===== config.mk =====
export PLATFORM = asap7
export DESIGN_NAME = dcalc_deser_shift
export DESIGN_NICKNAME = d
export VERILOG_FILES = /design/src/rtl/dcalc_test_pkg.sv /design/src/rtl/dcalc_deser_shift.sv
export SDC_FILE = /design/constraint.sdc
export NUM_CORES = 1
export LEC_CHECK = 0
export ABC_CLOCK_PERIOD_IN_PS = 369
export BUFFER_PORTS_ARGS = -buffer_cell BUFx2_ASAP7_75t_R
export CORE_MARGIN = 2
export CORE_UTILIZATION = 52
export CORNER = WC
export DETAILED_ROUTE_END_ITERATION = 12
export HOLD_SLACK_MARGIN = 2.0
export PLACE_DENSITY = 0.78
export SLEW_MARGIN = 30
export SYNTH_ARGS = -nofsm -noshare
export SYNTH_HDL_FRONTEND = slang
export SYNTH_SLANG_ARGS = --single-unit

===== constraint.sdc =====
# times in ps, capacitances in fF
create_clock -name clk -period 369 [get_ports clk]
set_input_delay 73.8 -clock clk [delete_from_list [all_inputs] [get_ports clk]]
set_output_delay 73.8 -clock clk [all_outputs]
set_load 0.5 [all_outputs]

===== src/rtl/dcalc_test_pkg.sv =====
// Shared types and constants for the serial deserializer slice.
package dcalc_test_pkg;

    typedef enum logic [1:0] {
        IDLE,
        SHIFT,
        PARITY,
        HOLD
    } state_t;

    localparam int WIDTH_DEF = 8;

endpackage


===== src/rtl/dcalc_deser_shift.sv =====
// Bit-addressed shift register plus bit counter for the deserializer.
module dcalc_deser_shift
    import dcalc_test_pkg::*;
#(
    parameter int WIDTH = WIDTH_DEF,
    parameter int CW    = (WIDTH > 1) ? $clog2(WIDTH) : 1
) (
    input  logic             clk,
    input  logic             rst_n,
    input  logic             clr,
    input  logic             load_en,
    input  logic             din,
    output logic [WIDTH-1:0] data,
    output logic [CW-1:0]    cnt
);

    always_ff @(posedge clk or negedge rst_n) begin
        if (!rst_n) begin
            data <= '0;
            cnt  <= '0;
        end else if (clr) begin
            data <= '0;
            cnt  <= '0;
        end else if (load_en) begin
            data[cnt] <= din;
            // Counter parks on the last index; the FSM leaves SHIFT there.
            if (cnt != CW'(WIDTH - 1))
                cnt <= cnt + CW'(1);
        end
    end

endmodule


==> run metrics, run 1 <==
nets@finish=97; Skew-Pair Late Insertion Delay=58 ps; Fillers=95; sequential element share of the synthesized area=46.1%; Synth Instances=61; CTS tree=built; DIE AREA=66.8 um2; post-synthesis cell type count=21; grt ovf=0; PortBufs=15; peak supply drop=1910 uV; drt wl/cell=1.41 um; Critical Path AT=271 ps; M2 wire length=59 um; Post-Syn Area=9.05 um2; # DRC=0; Yosys top cell area share=46.1%; synth top area cells=DFFASRHQNx1, NOR3x1, AND4x1, AO21x1, INVx1; largest net degree at the start of global routing=12; CP max FO=5; maximum clock rate=2900 MHz; Initial Util=58.4%; pwr/cell area=3840 mW/mm2; DR pass1 iterations=2; Max-Cap Viols=0; slowest CP cell=DFFASRHQNx1; post-cts sizing count=0; CP cell instances=BUFx2 > INVx11 > BUFx2; Crit path largest cell delay=112 ps; CP Data Required Time=295 ps; Antenna Cells=0; Max Clock Skew=4.90 ps; area grow syn2layout=27.2%; antenna-violating nets left=0; Mapped Avg Cell Area=0.148 um2; LEAKAGE=125 nW; vias per cell=5.46; Final Setup Violations=0; WL M4=26 um; Startpoint Class=register; worst min path class=in -> async; post-synthesis compound-gate area fraction=12.2%; cell mode on critical path=BUFx2; minimum hold slack=13.0 ps; outcome=complete, no violations; Num CTS Buffers=3; Clk pin slew, worst setup/hold paths=33 ps; main combinational cell family by area after synthesis=simple AND/OR/NAND/NOR gates; Final min period=345 ps; first-pass GRT wire length=287 um; RSZ-0062 raised after global routing=no; 1st-iter DRT viols=32; vias in the first global route=583; clk buf depth=2; Slew Limit Headroom=70.0%; fin. max-slew vios=0; clk root buf=BUFx2; area occupied by multi-input gates=3.59 um2; TNS Setup=0 ps; Final Hold Viols=0; Synth Warn #=1; routed wl M3=77 um; register area=4.17 um2; Tot GR Track Use=3.24%; routed via count=650; # clock sinks=11; Worst-Margin Slew=96.0 ps; Final Cycle Share=93.6%; kind of critical path=reg -> out; Worst Setup End Kind=output port; Die Wd=8.17 um; Simple-Gate Fraction of Synth Area=27.4%; FP Rows=14; gpl congestion=0.527; Die Ht=8.17 um; H-tree Lvls=1; XOR/XNOR Fraction of Synth Area=0%; Adder-Cell Fraction of Synth Area=0%; share of post-route cells with drive strength above 1=35.2%; Yosys reg bits=11; area of the core=15.5 um2; Ports=16; cts hold-fix bufs=0; hpwl dp=130 um; area leader, netlist=DFFASRHQNx1; Post-Route WL=168 um
## cells in the mapped netlist (all sizes together)
library cell / instances
INV: 13
DFFASRHQN: 11
AND4: 7
AO21: 7
NOR3: 6
BUF: 3
NAND2: 3
OA21: 3
AND3: 2
OR3: 2
AND2: 1
AOI211: 1
NOR2: 1
TIEHI: 1
## final cells by class
class	instances	area share, %
clock buffer	4	2.53
inverter	13	6.84
multi-input combinational	33	31.1
sequential	11	36.2
tap	28	7.09
tie	11	4.18
timing repair buffer	19	12.0
## where the power goes
group | internal, mW | switching, mW
clock | 0.00854 | 0.00897
sequential | 0.0171 | 0.000970
combinational | 0.00340 | 0.00516
total | 0.0290 | 0.0151
## repair_timing
action                                 CTS  global route
setup endpoints to repair                0             1
endpoints found under the hold margin    0             0
setup buffers                            0             2
## sequential cells by signal, indices dropped and copies added, names as in the netlist
signal,count
cnt,3
data,8
## final timing paths
path / depth (start not counted) / end / slack (ps) / startpoint
setup / recovery: 3 / cnt[1] / 24 / cnt[1]
hold / removal: 1 / data[1] / 13 / rst_n
setup reg to reg: 5 / data[3] / 50 / cnt[1]
hold reg to reg: 2 / data[7] / 102 / data[7]
max in group asynchronous: 1 / data[6] / 329 / rst_n
min in group clk: 2 / cnt[1] / 52 / clr
## stage by stage
step,cell area [um2],utilization [%],power (mW),worst slack [ps],instances
after detailed placement,11.1,71.4,0.0269,38.3,113
final,11.5,74.2,0.0443,23.7,119
after CTS,11.4,73.3,0.0441,8.05,117
after floorplan,9.49,-,0.0252,84.7,71
after global routing,11.5,74.2,0.0465,12.6,119
after global placement,11.1,71.4,0.0268,43.9,113
## logic make-up after synthesis
logic type | after synthesis
flops | 11
simple gates | 22
other cells | 1
compound gates | 11
buf+inv | 16
## critical path, delay by kind of cell, from the launching register on
kind | cells | cell delay (ps)
flip-flops | 1 | 112
buffers and inverters | 3 | 102
## routing by layer
layer | vias up | GRT usage [%] | share of wire, %
M1 | 250 | - | -
M3 | 50 | 5.86 | 46
M7 | - | 0 | 0
M4 | 10 | 2.38 | 15
M5 | 0 | 0.555 | 2.4
M2 | 340 | 7.10 | 35
M6 | 0 | 0 | 0
## cells in the final DEF (no fill, tap or decap), types with 3 or more instances in the layout
cell         count
AO21x1           6
BUFx2           23
AND4x1           6
INVx1           10
DFFASRHQNx1     11
TIEHIx1         11
OA21x2           3
NOR3x1           6
NAND2x1          3
Power figures use the tool's default switching activity.
==> inputs of run 2 (changes only) <==
--- a/config.mk
+++ b/config.mk
@@ -11,6 +11,7 @@
 export CORE_UTILIZATION = 52
 export CORNER = WC
 export DETAILED_ROUTE_END_ITERATION = 12
+export GPL_TIMING_DRIVEN = 0
 export HOLD_SLACK_MARGIN = 2.0
 export PLACE_DENSITY = 0.78
 export SLEW_MARGIN = 30
==> run metrics, run 2 (synthesis results as in run 1) <==
slowest CP cell=DFFASRHQNx1; WP buf/inv=2; crit path from=cnt[0]; Area after DPL=11.3 um2; fin. max-slew vios=0; first-pass GRT wire length=262 um; delay-heaviest family, CP=flip-flops; Crit path largest cell delay=126 ps; Worst Setup End Kind=output port; post-cts sizing count=0; Final Power=44.6 uW; nets@finish=95; Final Instance Area=11.6 um2; maximum clock rate=3050 MHz; CP Data Required Time=295 ps; Num CTS Buffers=3; most common cell after layout, fill and taps aside=BUFx2; CP Capture Point=cnt[0]; FP Rows=14; TNS Setup=0 ps; minimum hold slack=12.3 ps; GR Layer Usage M4=2.32%; vias per cell=5.21; Clk pin slew, worst setup/hold paths=33 ps; Post-Route WL=150 um; stages on the worst setup path=2; Antenna Cells=0; most used routing layer=M2; RSZ-0062 raised after global routing=no; R2R Path End=data[3]; Max-Cap Viols=0; Final Cycle Share=88.9%; M3 GRT Util=5.30%; Slew Limit Headroom=70.3%; outcome=complete, no violations; PortBufs=14; Final Hold Viols=0; routed via count=610; DIE AREA=66.8 um2; post-CTS setup buffers=0; M2 wire length=59 um; RR Startpoint=cnt[0]; Die Wd=8.17 um; Skew-Pair Late Insertion Delay=58 ps; WL M4=19 um; DR pass1 iterations=2; Final min period=328 ps; grt ovf=0; LEAKAGE=131 nW; Ports=16; antenna-violating nets left=0; 1st-iter DRT viols=3; # clock sinks=11; Initial Util=58.4%; Tot GR Track Use=3.00%; Startpoint Class=register; Worst-Margin Slew=95.1 ps; register area=4.17 um2; drt wl/cell=1.28 um; CP max FO=8; hpwl dp=123 um; reg2reg setup slack=74 ps; routed wl M3=65 um; biggest regs=data x8, cnt x3; vias in the first global route=564; Final Setup Violations=0; Most flops, register=data; # DRC=0; Fillers=84; share of post-route cells with drive strength above 1=33.7%; H-tree Lvls=1; Die Ht=8.17 um; largest net degree at the start of global routing=12; worst reg2reg path depth=4; CTS tree=built; gpl congestion=0.513; pwr/cell area=3840 mW/mm2; area occupied by multi-input gates=3.59 um2; kind of critical path=reg -> out; worst min path class=in -> async; cts hold-fix bufs=0; area grow syn2layout=28.3%; CP cell instances=INVx4 > BUFx2; M2 usage=6.15%; clk buf depth=2; area of the core=15.5 um2; commonest non-fill, non-tap cells in the layout=BUFx2, DFFASRHQNx1, TIEHIx1; clk root buf=BUFx2; Critical Path AT=254 ps; max reg flops=8; peak supply drop=1320 uV; Max Clock Skew=4.17 ps
==> run 2: cell count changes in the layout (fill, tap and decap cells not counted), sizes merged <==
cell,previous run,this run
BUF,23,21
==> run 2: metal layers <==
metal,vias to the layer above,part of all wire (%)
M7,-,0
M2,320,39
M1,246,-
M4,5,13
M5,0,3.3
M6,0,0
M3,39,43
==> run 2: layout make-up <==
cell class | instances | share of cell area [%]
Buffer | 3 | 4.02
Clock buffer | 4 | 2.51
Inverter | 13 | 6.78
Multi-Input combinational cell | 33 | 30.9
Sequential cell | 11 | 35.9
Tap cell | 28 | 7.03
Tie cell | 11 | 4.14
Timing Repair Buffer | 14 | 8.78
==> run 2: where the power goes <==
group	switching, mW	internal, mW	leakage, nW
sequential	0.000894	0.0171	20.6
combinational	0.00513	0.00384	106
clock	0.00899	0.00853	3.77
==> run 2: through the flow <==
| step | std cells | utilization [%] | setup WS (ps) |
|---|---|---|---|
| 6_report | 117 | 74.9 | 41.1 |
| 5_1_grt | 117 | 74.9 | 32.2 |
| 4_1_cts | 117 | 74.9 | 41.3 |
| 3_5_place_dp | 113 | 73.0 | 76.9 |
| 3_3_place_gp | 113 | 73.0 | 76.6 |
| 2_1_floorplan | 71 | - | 84.7 |
==> run 2: worst reg2reg max path, delay by kind of cell (launching register included) <==
family                 cells  stage delay, ps
buffers and inverters      1              34
flip-flops                 1             126
AO/OA/AOI/OAI              1              40
AND/OR/NAND/NOR            2              93
==> run 2: worst min-delay path by stage <==
| stage | from | end | slack, ps | cells after the start |
|---|---|---|---|---|
| 3_3_place_gp | rst_n | data[1] | 84 | 1 |
| 4_1_cts | rst_n | data[1] | 14 | 1 |
| 3_5_place_dp | rst_n | data[1] | 84 | 1 |
| 6_report | rst_n | data[1] | 12 | 1 |
| 2_1_floorplan | rst_n | cnt[0] | 46 | 0 |
| 5_1_grt | rst_n | data[1] | 11 | 1 |
==> inputs of run 3 (changes only) <==
--- a/config.mk
+++ b/config.mk
@@ -7,13 +7,16 @@
 export LEC_CHECK = 0
 export ABC_CLOCK_PERIOD_IN_PS = 369
 export BUFFER_PORTS_ARGS = -buffer_cell BUFx2_ASAP7_75t_R
+export CELL_PAD_IN_SITES_DETAIL_PLACEMENT = 0
+export CELL_PAD_IN_SITES_GLOBAL_PLACEMENT = 2
 export CORE_MARGIN = 2
-export CORE_UTILIZATION = 52
+export CORE_UTILIZATION = 34
 export CORNER = WC
 export DETAILED_ROUTE_END_ITERATION = 12
 export GPL_TIMING_DRIVEN = 0
 export HOLD_SLACK_MARGIN = 2.0
-export PLACE_DENSITY = 0.78
+export PLACE_DENSITY_LB_ADDON = 0.1
+export RECOVER_POWER = 50
 export SLEW_MARGIN = 30
 export SYNTH_ARGS = -nofsm -noshare
 export SYNTH_HDL_FRONTEND = slang
==> run metrics, run 3 (synthesis results as in run 1) <==
nets@finish=95; DP Cell Count=121; Worst Setup End Kind=output port; pwr/cell area=3780 mW/mm2; Max Clock Skew=4.49 ps; cts hold-fix bufs=0; area of the core=24.7 um2; antenna-violating nets left=0; vias in the first global route=552; area grow syn2layout=28.8%; DIE AREA=83.9 um2; M2 wire length=77 um; Slew Limit Headroom=69.7%; kind of critical path=reg -> out; worst min path class=in -> async; Post-Route WL=172 um; 1st-iter DRT viols=12; fin. max-slew vios=0; routed wl M3=68 um; Initial Util=36.7%; non-filler instance count after layout=125; CP max FO=8; Worst-Margin Slew=97.0 ps; largest net degree at the start of global routing=12; peak supply drop=1610 uV; H-tree Lvls=1; TNS Setup=0 ps; commonest non-fill, non-tap cells in the layout=BUFx2, DFFASRHQNx1, TIEHIx1; CTS tree=built; share of post-route cells with drive strength above 1=33.7%; Final Hold Viols=0; Die Wd=9.16 um; Startpoint Class=register; first-pass GRT wire length=278 um; outcome=complete, no violations; Final Cycle Share=89.6%; drt wl/cell=1.38 um; max reg flops=8; maximum clock rate=3030 MHz; DR pass1 iterations=2; worst reg2reg path depth=5; clk buf depth=2; PortBufs=14; Antenna Cells=0; Clk pin slew, worst setup/hold paths=33 ps; grt ovf=0; register area=4.17 um2; Die Ht=9.16 um; Most flops, register=data; WL M4=15 um; clk root buf=BUFx2; Final Setup Violations=0; LEAKAGE=124 nW; Ports=16; Skew-Pair Late Insertion Delay=59 ps; FP Rows=18; routed via count=599; Num CTS Buffers=3; Critical Path AT=257 ps; area occupied by multi-input gates=3.59 um2; RSZ-0062 raised after global routing=no; Tot GR Track Use=2.63%; # clock sinks=11; hpwl dp=133 um; CP Data Required Time=295 ps; gpl congestion=0.485; Final Power=44.1 uW; Max-Cap Viols=0; biggest regs=data x8, cnt x3; post-cts sizing count=0; most common cell after layout, fill and taps aside=BUFx2; # DRC=0; Final min period=330 ps; Fillers=150; vias per cell=4.79; post-CTS setup buffers=0
run 3: worst max-delay path: stages, from the launching register on:
cell and delay, ps:
DFFASRHQNx1 127, INVx4 34, BUFx2 35
run 3: final cells by class:
class                   count  area share [%]
tie cells                  11            4.13
plain buffers               3            2.38
inverters                  13            6.75
multi-input cells          33            30.8
clock buffers               4            2.50
well taps                  36            9.00
repair buffers             14            8.75
flip-flops and latches     11            35.8
run 3: metrics by stage:
stage	cell area (um2)	utilization [%]	worst slack, ps	hold slack, ps
floorplan	9.49	-	84.7	45.6
global placement	11.6	46.9	73.8	85.2
detailed placement	11.6	46.9	73.2	84.7
CTS	11.9	48.0	36.5	12.0
global route	11.7	47.3	28.0	10.1
finish	11.7	47.3	38.5	12.3
run 3: report_power, final:
group          internal [mW]  total, mW  switching, mW  leakage [nW]
logic                0.00332    0.00860        0.00518           100
registers             0.0171     0.0179       0.000799          20.6
clock network        0.00853     0.0176        0.00906          3.77
total                 0.0290     0.0441         0.0150           124
run 3: final timing paths:
path | from | end | slack (ps)
worst max-delay path | cnt[0] | cnt[0] | 39
worst min-delay path | rst_n | data[1] | 12
worst max register to register | cnt[1] | data[7] | 54
worst min register to register | data[7] | data[7] | 104
max in group asynchronous | rst_n | data[2] | 330
min in group clk | clr | cnt[1] | 41
run 3: routing by layer:
layer / global-route usage, % / vias to the layer above / part of all wire (%)
M4: 1.04 / 8 / 8.7
M1: - / 246 / -
M3: 4.26 / 29 / 40
M6: 0 / 0 / 0
M7: 0 / - / 0
M5: 1.96 / 0 / 5.2
M2: 5.79 / 316 / 45
